$ cat src/rtl/sprite_scheduler.sv
// ----------------------------------------------------------------------------
// sprite_scheduler
//
// Holds the active and staged top-left positions of every sprite (index 0 is
// Pacman, the rest are ghosts). Game logic stages new positions through a
// valid/ready handshake. A frame_start pulse walks the sprites one per cycle
// and copies each staged position into the active set, so the picture never
// tears mid-frame. Every pixel is hit-tested against all active 16x16 sprites.
// The lowest-index covering sprite wins, and its index, relative coordinates
// and sprite-ROM address are registered one cycle later.
//
// Parameters:
//   NUM_SPRITES  number of sprites (index 0 has the highest priority)
//   IDX_W        index width, 2**IDX_W >= NUM_SPRITES
//
// Ports:
//   VGA_CLK       pixel clock; all state changes on its rising edge
//   HRESETn       asynchronous active-low reset
//   frame_start   one-cycle pulse at the start of vertical blank
//   screen_x/y    current pixel coordinates (11 bit)
//   upd_valid     position update request
//   upd_ready     high while updates can be accepted (idle, not committing)
//   upd_idx       sprite to update; out-of-range indices are accepted and dropped
//   upd_x/upd_y   new top-left position (10 bit)
//   pending       per sprite: staged position waiting for the next commit
//   hit           some sprite covers the pixel (registered)
//   hit_idx       winning sprite; holds its value when there is no hit
//   rel_x/rel_y   pixel offset inside the winning sprite; held when no hit
//   rom_addr      {hit_idx, rel_y, rel_x} for the shared sprite ROM
//   collide       OR of collide_mask
//   collide_mask  bit i-1: Pacman and ghost i covered the same pixel since the
//                 last frame_start (sticky)
//
// Build option:
//   SPRITE_SCHED_COLLIDE_EN  when defined, builds the Pacman/ghost collision
//                            detector. When undefined, collide and
//                            collide_mask are tied to 0.
// ----------------------------------------------------------------------------
module sprite_scheduler #(
    parameter int NUM_SPRITES = 5,
    parameter int IDX_W       = 3
) (
    input  logic                   VGA_CLK,
    input  logic                   HRESETn,
    input  logic                   frame_start,
    input  logic [10:0]            screen_x,
    input  logic [10:0]            screen_y,
    input  logic                   upd_valid,
    output logic                   upd_ready,
    input  logic [IDX_W-1:0]       upd_idx,
    input  logic [9:0]             upd_x,
    input  logic [9:0]             upd_y,
    output logic [NUM_SPRITES-1:0] pending,
    output logic                   hit,
    output logic [IDX_W-1:0]       hit_idx,
    output logic [3:0]             rel_x,
    output logic [3:0]             rel_y,
    output logic [IDX_W+7:0]       rom_addr,
    output logic                   collide,
    output logic [NUM_SPRITES-2:0] collide_mask
);

    typedef enum logic {
        ST_IDLE,
        ST_COMMIT
    } state_t;

    localparam logic [IDX_W-1:0] LAST_PTR  = IDX_W'(NUM_SPRITES - 1);
    localparam logic [IDX_W:0]   NUM_SPR_W = (IDX_W + 1)'(NUM_SPRITES);
    localparam logic [9:0]       OFFSCREEN = 10'h3FF;

    state_t           state, state_next;
    logic [IDX_W-1:0] ptr, ptr_next;
    logic             commit_en;
    logic             upd_fire;
    logic             idx_ok;

    logic [9:0] act_x [NUM_SPRITES];
    logic [9:0] act_y [NUM_SPRITES];
    logic [9:0] stg_x [NUM_SPRITES];
    logic [9:0] stg_y [NUM_SPRITES];

    logic [NUM_SPRITES-1:0] hit_vec;
    logic [IDX_W-1:0]       win_idx;
    logic [3:0]             win_rx;
    logic [3:0]             win_ry;

    // ------------------------------------------------------------------
    // Commit sequencer
    // ------------------------------------------------------------------
    // NOTE: sequential state uses non-blocking (<=) so every register
    // samples pre-edge values regardless of statement order.
    always_ff @(posedge VGA_CLK or negedge HRESETn) begin
        if (!HRESETn) begin
            state <= ST_IDLE;
            ptr   <= '0;
        end else begin
            state <= state_next;
            ptr   <= ptr_next;
        end
    end

    // NOTE: every output of this block is given a default first, so no
    // path through the case leaves a signal unassigned (no latches).
    always_comb begin
        state_next = state;
        ptr_next   = ptr;
        upd_ready  = 1'b0;
        commit_en  = 1'b0;
        case (state)
            ST_IDLE: begin
                upd_ready = 1'b1;
                if (frame_start) begin
                    state_next = ST_COMMIT;
                    ptr_next   = '0;
                end
            end
            ST_COMMIT: begin
                // frame_start is deliberately ignored here; a commit already
                // in flight must finish walking every sprite.
                commit_en = 1'b1;
                if (ptr == LAST_PTR) begin
                    state_next = ST_IDLE;
                    ptr_next   = '0;
                end else begin
                    ptr_next = ptr + IDX_W'(1);
                end
            end
            default: begin
                state_next = ST_IDLE;
                ptr_next   = '0;
            end
        endcase
    end

    assign upd_fire = upd_valid && upd_ready;
    assign idx_ok   = {1'b0, upd_idx} < NUM_SPR_W;

    // ------------------------------------------------------------------
    // Position storage. Staging only happens in IDLE and copying only in
    // COMMIT, so the two never collide on the same sprite in one cycle.
    // ------------------------------------------------------------------
    // NOTE: the position arrays are reset element by element because the
    // off-screen reset value is what keeps stale sprites from drawing; they
    // are flops, not a RAM macro, so resetting them is legal and cheap.
    always_ff @(posedge VGA_CLK or negedge HRESETn) begin
        if (!HRESETn) begin
            for (int i = 0; i < NUM_SPRITES; i++) begin
                act_x[i] <= OFFSCREEN;
                act_y[i] <= OFFSCREEN;
                stg_x[i] <= '0;
                stg_y[i] <= '0;
            end
            pending <= '0;
        end else begin
            for (int i = 0; i < NUM_SPRITES; i++) begin
                if (upd_fire && idx_ok && (upd_idx == IDX_W'(i))) begin
                    stg_x[i]   <= upd_x;
                    stg_y[i]   <= upd_y;
                    pending[i] <= 1'b1;
                end else if (commit_en && (ptr == IDX_W'(i)) && pending[i]) begin
                    act_x[i]   <= stg_x[i];
                    act_y[i]   <= stg_y[i];
                    pending[i] <= 1'b0;
                end
            end
        end
    end

    // ------------------------------------------------------------------
    // Hit test. The compare is done in 11 bits so a sprite near the right
    // or bottom edge extends past 1023 instead of wrapping to column 0.
    // ------------------------------------------------------------------
    for (genvar g = 0; g < NUM_SPRITES; g++) begin : g_hit
        logic [10:0] x_lo;
        logic [10:0] y_lo;
        assign x_lo = {1'b0, act_x[g]};
        assign y_lo = {1'b0, act_y[g]};
        assign hit_vec[g] = (screen_x >= x_lo) && (screen_x <= x_lo + 11'd15) &&
                            (screen_y >= y_lo) && (screen_y <= y_lo + 11'd15);
    end

    // Priority pick: scan from the highest index down so the lowest
    // covering index is the last to write. The low nibble of a difference
    // depends only on the low nibbles of its operands, which is all the
    // 16x16 offset needs.
    always_comb begin
        win_idx = '0;
        win_rx  = '0;
        win_ry  = '0;
        for (int i = NUM_SPRITES - 1; i >= 0; i--) begin
            if (hit_vec[i]) begin
                win_idx = IDX_W'(i);
                win_rx  = screen_x[3:0] - act_x[i][3:0];
                win_ry  = screen_y[3:0] - act_y[i][3:0];
            end
        end
    end

    // Pixel outputs: one cycle of latency; winner fields hold on a miss so
    // the ROM address stays stable through background pixels.
    always_ff @(posedge VGA_CLK or negedge HRESETn) begin
        if (!HRESETn) begin
            hit     <= 1'b0;
            hit_idx <= '0;
            rel_x   <= '0;
            rel_y   <= '0;
        end else begin
            hit <= |hit_vec;
            if (|hit_vec) begin
                hit_idx <= win_idx;
                rel_x   <= win_rx;
                rel_y   <= win_ry;
            end
        end
    end

    assign rom_addr = {hit_idx, rel_y, rel_x};

    // ------------------------------------------------------------------
    // Pacman/ghost collision flags
    // ------------------------------------------------------------------
`ifdef SPRITE_SCHED_COLLIDE_EN
    logic [NUM_SPRITES-2:0] coll_set;

    assign coll_set = hit_vec[0] ? hit_vec[NUM_SPRITES-1:1] : '0;

    // A new collision on the frame_start pixel survives the clear.
    always_ff @(posedge VGA_CLK or negedge HRESETn) begin
        if (!HRESETn) begin
            collide_mask <= '0;
        end else begin
            collide_mask <= (frame_start ? '0 : collide_mask) | coll_set;
        end
    end

    assign collide = |collide_mask;
`else
    assign collide      = 1'b0;
    assign collide_mask = '0;
`endif

endmodule

$ cat config.mk
export PLATFORM = ihp-sg13g2
export DESIGN_NAME = sprite_scheduler
export DESIGN_NICKNAME = d
export VERILOG_FILES = /design/src/rtl/sprite_scheduler.sv
export SDC_FILE = /design/constraint.sdc
export NUM_CORES = 1
export LEC_CHECK = 0
export BUFFER_PORTS_ARGS = -buffer_cell sg13g2_buf_2
export CAP_MARGIN = 20
export CORE_UTILIZATION = 65
export CTS_CLUSTER_SIZE = 8
export DETAILED_ROUTE_END_ITERATION = 12
export PLACE_DENSITY = 0.91
export SLEW_MARGIN = 20
export SYNTH_ARGS = -nofsm -noshare
export SYNTH_HDL_FRONTEND = slang
export SYNTH_SLANG_ARGS = --single-unit
$ cat constraint.sdc
create_clock -name VGA_CLK -period 6 [get_ports VGA_CLK]
set_clock_uncertainty 0.2 [all_clocks]
set_input_delay 0.3 -clock VGA_CLK [delete_from_list [all_inputs] [get_ports VGA_CLK]]
set_output_delay 0.3 -clock VGA_CLK [all_outputs]
set_load 0.05 [all_outputs]
## After elaboration in Yosys (flattened, before gate mapping)

Cells that the tools add are included.
W data, S select, Z words.

| word-level totals | value |
|---|---|
| memories | 0 |
| bits in read-only memories | 0 |
| logic and storage cells | 166 |
| input port bits | 49 |
| bits in registers | 221 |
| bits in latches | 0 |
| RAM bits | 0 |

| operators by class | value |
|---|---|
| reductions and logical operators | 45 |
| shift operators | 0 |
| $lt $le $gt $ge | 21 |
| $add $sub $neg | 21 |
| muxes and demuxes | 33 |
| equality and inequality tests | 9 |
| bitwise logic cells | 6 |
| multiply operators | 0 |
| divide/modulo/power cells | 0 |

Operators by type and width:

| cell | number |
|---|---|
| $add A10 B4 Y11 const B | 10 |
| $ge A11 B10 Y1 | 10 |
| $le A11 B11 Y1 | 10 |
| $mux W4 | 10 |
| $sub A4 B4 Y4 | 10 |
| $logic_and A1 B1 Y1 | 32 |
| $mux W3 | 7 |
| $mux W1 | 14 |
| $eq A3 B2 Y1 const B | 4 |
| $reduce_and A2 Y1 | 5 |
| $reduce_bool A2 Y1 | 5 |
| $eq A3 B1 Y1 const B | 2 |
| $eq A3 B3 Y1 const B | 2 |
| $logic_not A3 Y1 | 2 |
| $not A1 Y1 | 6 |
| $pmux W3 S2 | 1 |
| $reduce_or A5 Y1 | 1 |
| $add A3 B1 Y3 const B | 1 |
| $lt A3 B3 Y1 const B | 1 |
| $ne A2 B2 Y1 const B | 1 |
| $pmux W1 S2 | 1 |

## Logic depth before layout (Yosys ltp)

Gate-level depths: netlist (run 1).

| logic depth | value |
|---|---|
| depth in word-level cells | 10 |
| depth in mapped cells | 18 |
| depth with buffers taken out | 12 |

## Worst setup path after synthesis (run 1)

OpenSTA, ideal clock, no wires.

| timing | value |
|---|---|
| kind | input to register |
| start | input port screen_y[2] |
| end | register rel_x[0] |
| required time | 5.673 ns |
| path buffers | 4 |
| arrival time | 1.987 ns |
| setup time | 0.127 ns |
| cell stages on the path | 15 |
| setup slack | 3.686 ns |
| cell sequence | buf_8 xor2_1 mux2_1 a221oi_1 a221oi_1 a221oi_1 or4_1 and4_1 buf_4 nand2b_1 buf_2 nor3_2 buf_8 or3_1 o21ai_1 |

| between the ends | value |
|---|---|
| cells in the longest elaborated chain, start to end | 8 |
| elaborated cells on any way between the ends | 26 |

Ends and longest elaborated chain:

| item | line | text |
|---|---|---|
| from (decl) | 47 | `input logic [10:0] screen_y,` |
| $ge A11 B10 Y1 | 180 | `(screen_y >= y_lo) && (screen_y <= y_lo + 11'd15);` |
| $logic_and A1 B1 Y1 | 179 | `assign hit_vec[g] = (screen_x >= x_lo) && (screen_x <= x_lo + 11'd15) &&` |
| $logic_and A1 B1 Y1 | 180 |  |
| $mux W4 (5 in a row) | 192 | `if (hit_vec[i]) begin` |
| to (signal assigned) | 212 | `rel_x <= win_rx;` |
| to (decl) | 56 | `output logic [3:0] rel_x,` |

Several ways; a longest one is shown, not always the timed one.
A chain may end at the register's enable or synchronous reset.

## Final worst setup path (run 1)

| timing | value |
|---|---|
| start | register act_x[40] (netlist bit) |
| end | register rel_x[0] |

| between the ends | value |
|---|---|
| cells in the longest elaborated chain, start to end | 6 |
| elaborated cells on any way between the ends | 9 |

Ends and longest elaborated chain:

| item | line | text |
|---|---|---|
| from (decl) | 78 | `logic [9:0] act_x [NUM_SPRITES];` |
| from (signal, indexed assignment) | 162 | `act_x[i] <= stg_x[i];` |
| $add A10 B4 Y11 | 179 |  |
| $le A11 B11 Y1 | 179 |  |
| $logic_and A1 B1 Y1 (2 in a row) | 179 |  |
| $logic_and A1 B1 Y1 | 180 |  |
| $reduce_or A5 Y1 / $mux W4 (equally long branches) | 210, 192 |  |

Several ways; a longest one is shown, not always the timed one.

==> flow_summary.toml, run 1 <==
[outcome]
status = "finished, final reports clean"

[die]
rows = 55
initial_utilization_pct = 66.0
num_io_pins = 83
die_x_microns = 246
core_area_sq_mm = 0.0437
die_y_microns = 246
die_area_sq_mm = 0.0604
n_tap_cell = 0

[drt]
vias = 15500
drtIter0Drc = 1659
ant_nets = 0
wire_per_inst_microns = 32.5
drtPass1Iterations = 7
wl_metal3_microns = 29100
metal2Wirelength_microns = 30000
wl_microns = 65600
routed.top_layer = "Metal5"
via_per_inst = 7.69
dr_wl_metal4_microns = 6290
drc = 0

[synth]
synth_area_sq_mm = 0.0288
ys_seq_area_share_pct = 37.5
yosysWarnings = 1
ys_ff_latch = 221
synth.distinct_cells = 40
syn_inst = 2005
avgSynthCellArea_sq_um = 14.4

[sta]
worst_pin_slew_ns = 1.02
grt_setup_unrepaired = "false"
slew_violations = 0
drv_fanout = 0
timing.slew.headroom_pct = 59.5
fin_tns_setup_ns = 0
final_hold_viol_count = 0
finalCriticalPeriod_ns = 2.91
setup_viol = 0
finalCritPeriodShare_pct = 48.6
fmax_mhz = 343

[power_and_ir_drop]
p_leak_nw = 1090
p_comb_share_pct = 32.4
pwr-share-clk_pct = 17.3
intPower_w = 0.00451
p_switching_w = 0.00226
power.density_mw_per_mm2 = 230
seq_power_share_pct = 50.3
ir_drop_v = 0.00331
swShare_pct = 33.4

[global_routing]
antenna_found_initial = 0
grt_overflow = 0
track_usage_pct = 14.0
grt_pass1_wl_microns = 102000
grt_max_degree = 9
grt_pass1_vias = 14500

[clocking]
clkSlewWorstSetupHoldPaths_ns = 0.03
cts.path.max_buffers = 3
htreeDepth = 2
clock-sinks = 221
clock_latency_ns = 0.30
cts_buffers = 33
cts_tree = "built"
cts_resized = 0
cts_root_buffer = "buf_8"
postCtsSetupBuffers = 0

[worst_setup_path]
worst_r2r_path_depth = 16
crit_path_end_kind = "flop"
cp.arrival_ns = 2.90
reg2reg_to = "rel_x[0]"
r2r_slack_ns = 3.09
worstPathRequired_ns = 5.99
path_max_fanout = 8
start_kind = "flop"
r2r-start = "act_x[40]"
critical_path_class = "flop to flop"

[final_layout]
layout-drive-gt1-share_pct = 6.69
final_nets = 2069
layout_commonest_cell = "o21ai_1"
antenna_cells = 0
layout_common_cells = "o21ai_1, dfrbpq_1, nor2_1"
syn_to_final_growth_pct = 2.27
fin_cells = 2019

[worst_hold_path]
hp-class = "primary input to flop"
min_to = "stg_x[7]"
hp-start = "upd_x[7]"
worstHoldPathCells = 2

[placement]
dp.final_hpwl_microns = 49100
portBuffers = 77
place_congestion = 0.551
dp.cells = 1983

[flow_run]
cap_viol_max_count = 0
sequential cells by signal, indices dropped and copies added, names as in the netlist:
| name | count |
|---|---|
| act_x | 50 |
| act_y | 50 |
| hit | 1 |
| hit_idx | 3 |
| pending | 5 |
| ptr | 3 |
| rel_x | 4 |
| rel_y | 4 |
| state | 1 |
| stg_x | 50 |
| stg_y | 50 |
cell type report:
class	count	area [sq um]
Tie cell	5	36.3
Fill cell	2009	14200
Clock buffer	34	1410
Sequential cell	221	10800
Inverter	74	406
Timing Repair Buffer	269	2110
Multi-Input combinational cell	1416	14700
per-stage QoR:
| step | setup slack, ns | utilization, % | area (sq um) | power, W | hold slack [ns] |
|---|---|---|---|---|---|
| 2_1_floorplan | 3.69 | - | 28900 | 0.00500 | 0.0468 |
| 3_3_place_gp | 2.97 | 64.2 | 28100 | 0.00534 | 0.0566 |
| 3_5_place_dp | 2.83 | 64.2 | 28100 | 0.00548 | 0.0620 |
| 4_1_cts | 3.16 | 67.5 | 29500 | 0.00669 | 0.00242 |
| 5_1_grt | 2.91 | 67.5 | 29500 | 0.00706 | 0.00481 |
| 6_report | 3.09 | 67.5 | 29500 | 0.00678 | 0.0247 |
critical path, cell delays in order, from the launching register on:
cell	delay (ns)
dfrbpq_1	0.20
buf_1	0.19
or2_1	0.18
a221oi_1	0.11
nor4_1	0.34
o21ai_1	0.14
nand3_1	0.08
nand4_1	0.19
nor4_2	0.19
buf_1	0.18
buf_1	0.17
buf_1	0.19
a21oi_1	0.10
a22oi_1	0.12
a221oi_1	0.06
a21oi_1	0.09
o21ai_1	0.06
cell families after synthesis:
logic type	Yosys count	share of synthesized area, %
AO/OA/AOI/OAI	506	17.8
XOR/XNOR	76	3.82
buffers and inverters	367	11.4
flip-flops	221	37.5
multiplexers	121	7.61
other	1	0.0252
AND/OR/NAND/NOR	713	21.7
metal layers:
metal   global-route usage (%)  vias to the layer above
Metal2                    34.3                     7242
Metal5                  0.0512                        -
Metal1                       -                     7077
Metal3                    21.6                     1150
Metal4                    1.37                       50
cell usage after synthesis:
library cell  number  share of area (%)
dfrbpq_1         221                 38
o21ai_1          222                7.0
nor2_1           196                4.9
nand2b_1          36                1.1
and2_1            36                1.1
xor2_1            22                1.1
nor2b_1           16               0.50
a21oi_1          144                4.5
buf_4             35                1.8
a21o_1            23                1.0
or4_1              5               0.25
and4_1            13               0.65
a22oi_1           47                1.8
inv_2              2              0.050
nand2_1          161                4.1
a221oi_1          68                3.4
a21oi_2            1              0.050
nand3_1           59                1.9
a21o_2             1              0.050
nand3b_1           7               0.31
and3_1            10               0.44
nor3_1            54                1.7
nor4_1            27                1.0
buf_2             80                2.5
buf_16             2               0.31
and2_2             1              0.038
nand2_2            3               0.11
inv_1             72                1.4
buf_1            158                4.0
or2_1             30               0.94
and4_2             1              0.057
nor3_2             8               0.45
nor2_2             2              0.075
nor4_2             5               0.38
buf_8             18                1.5
tielo              1              0.025
xnor2_1           54                2.7
nand4_1           29                1.1
mux2_1           121                7.6
or3_1             14               0.62
how the worst max path moves through the flow:
stage | from | to | cells past startpoint
after floorplan | screen_y[2] | rel_x[0] | 15
after global placement | screen_y[3] | rel_x[0] | 21
after detailed placement | screen_y[3] | rel_x[0] | 21
after CTS | act_y[11] | rel_x[0] | 13
after global routing | screen_y[1] | rel_y[1] | 16
final | act_x[40] | rel_x[0] | 16
power by group through the flow:
stage	Combinational (W)	Sequential, W	Clock, W
3_3_place_gp	0.00198	0.00335	0
4_1_cts	0.00214	0.00339	0.00116
5_1_grt	0.00238	0.00347	0.00121
3_5_place_dp	0.00209	0.00339	0
6_report	0.00220	0.00341	0.00117
2_1_floorplan	0.00190	0.00311	0
timing repair:
action                     CTS  global route
hold endpoints to repair     1             1
hold buffers                 1             1
setup endpoints to repair    0             0
Note: power is estimated with default switching activity, not from simulation.
==> inputs of run 2 (changes only) <==
Settings changed: CORE_UTILIZATION 65 to 57, PLACE_DENSITY 0.91 to 0.84.
Clock period 6 ns to 2.67 ns, I/O delays scaled along.
==> flow_summary.toml, run 2 (synthesis results as in run 1) <==
[final_layout]
final_nets = 2133
layout-drive-gt1-share_pct = 7.97
layout_commonest_cell = "o21ai_1"
fin_util_pct = 60.5
antenna_cells = 0
fin_cells = 2083
layout_common_cells = "o21ai_1, dfrbpq_1, buf_1"
syn_to_final_growth_pct = 5.05

[worst_setup_path]
crit_path_end_kind = "flop"
cp_common_cell = "a221oi_1"
cp.arrival_ns = 2.53
worstPathRequired_ns = 2.66
slowest_stage = "dfrbpq_1"
critPathMaxStageDelay_ns = 0.29
start_kind = "flop"
path_max_fanout = 8
critical_path_class = "flop to flop"
crit_chain = "and4_2 -> or4_1 -> nor2_1 -> nor3_1 -> and4_1 -> a221oi_1 -> or3_1 -> nor3_2 -> buf_2 -> nor2_1 -> a221oi_1 -> a221oi_1 -> or2_1"

[clocking]
cts_buffers = 33
clock_latency_ns = 0.31
clock-sinks = 221
cts.path.max_buffers = 3
cts_root_buffer = "buf_8"
cts_tree = "built"
clkSlewWorstSetupHoldPaths_ns = 0.03
htreeDepth = 2

[drt]
via_per_inst = 7.13
ant_nets = 0
drtIter0Drc = 1232
dr_wl_metal4_microns = 4440
vias = 14800
wire_per_inst_microns = 29.8
wl_metal3_microns = 27900
metal2Wirelength_microns = 29600
drtPass1Iterations = 5
drc = 0
wl_microns = 62000

[sta]
grt_setup_unrepaired = "false"
fmax_mhz = 394
fin_tns_setup_ns = 0
drv_fanout = 0
setup_viol = 0
worst_pin_slew_ns = 0.683
finalCriticalPeriod_ns = 2.54
timing.slew.headroom_pct = 72.8
slew_violations = 0
final_hold_viol_count = 0
finalCritPeriodShare_pct = 95.0

[global_routing]
grt_pass1_vias = 13900
grt_pass1_wl_microns = 96600
grt_max_degree = 9
grt_overflow = 0
track_usage_pct = 11.8
antenna_found_initial = 0

[die]
n_tap_cell = 0
die_y_microns = 260
rows = 59
core_area_sq_mm = 0.0501
die_x_microns = 260
die_area_sq_mm = 0.0676
initial_utilization_pct = 57.6
num_io_pins = 83

[outcome]
status = "finished, final reports clean"

[placement]
place_congestion = 0.541
dp.cells = 2015
portBuffers = 77
dp.final_hpwl_microns = 48600

[power_and_ir_drop]
p_total_w = 0.0151
p_leak_nw = 1440
power.density_mw_per_mm2 = 498
ir_drop_v = 0.00671

[worst_hold_path]
hp-class = "flop to flop"

[flow_run]
cap_viol_max_count = 0
==> run 2: through the flow <==
step                hold slack, ns  area, sq um  worst slack [ns]
floorplan                   0.0147        28900             0.452
global placement            0.0587        28300             0.134
detailed placement          0.0609        28300            0.0621
CTS                         0.0354        30200            0.0516
global route                0.0555        30300            0.0219
finish                      0.0620        30300             0.134
==> run 2: layer usage <==
layer / part of all wire, % / track usage (%)
Metal2: 48 / 29.0
Metal3: 45 / 18.7
Metal4: 7.2 / 0.388
Metal5: 0.18 / 0
==> run 2: final timing paths <==
check	to	slack [ns]	startpoint	cells after the start
max	rel_x[1]	0.13	act_x[22]	13
max reg2reg	rel_x[1]	0.13	act_x[22]	13
min in group asynchronous	act_x[40]	0.26	HRESETn	2
max in group asynchronous	stg_x[19]	1.21	HRESETn	6
min reg2reg	act_y[26]	0.06	stg_y[26]	1
min	act_y[26]	0.06	stg_y[26]	1
==> run 2: worst max-delay path, delay by kind of cell, from the launching register on <==
kind | cells | cell delay (ns)
simple gates | 9 | 1.38
compound gates | 3 | 0.39
flops | 1 | 0.29
buf+inv | 1 | 0.17
==> run 2: power by group <==
part / internal [W] / switching [W]
logic: 0.00207 / 0.00284
registers: 0.00649 / 0.00110
clock network: 0.00168 / 0.000914
==> run 2: area by class of cell <==
class | instances | area, sq um
flip-flops and latches | 221 | 10800
inverters | 74 | 406
repair buffers | 333 | 2900
fillers | 2518 | 19800
clock buffers | 34 | 1410
multi-input cells | 1416 | 14700
tie cells | 5 | 36.3
==> run 2: timing repair <==
item	4_1_cts	5_1_grt
gates resized for setup	0	6
hold endpoints to repair	109	0
setup buffers	0	7
setup endpoints to repair	0	9
hold buffers	27	0
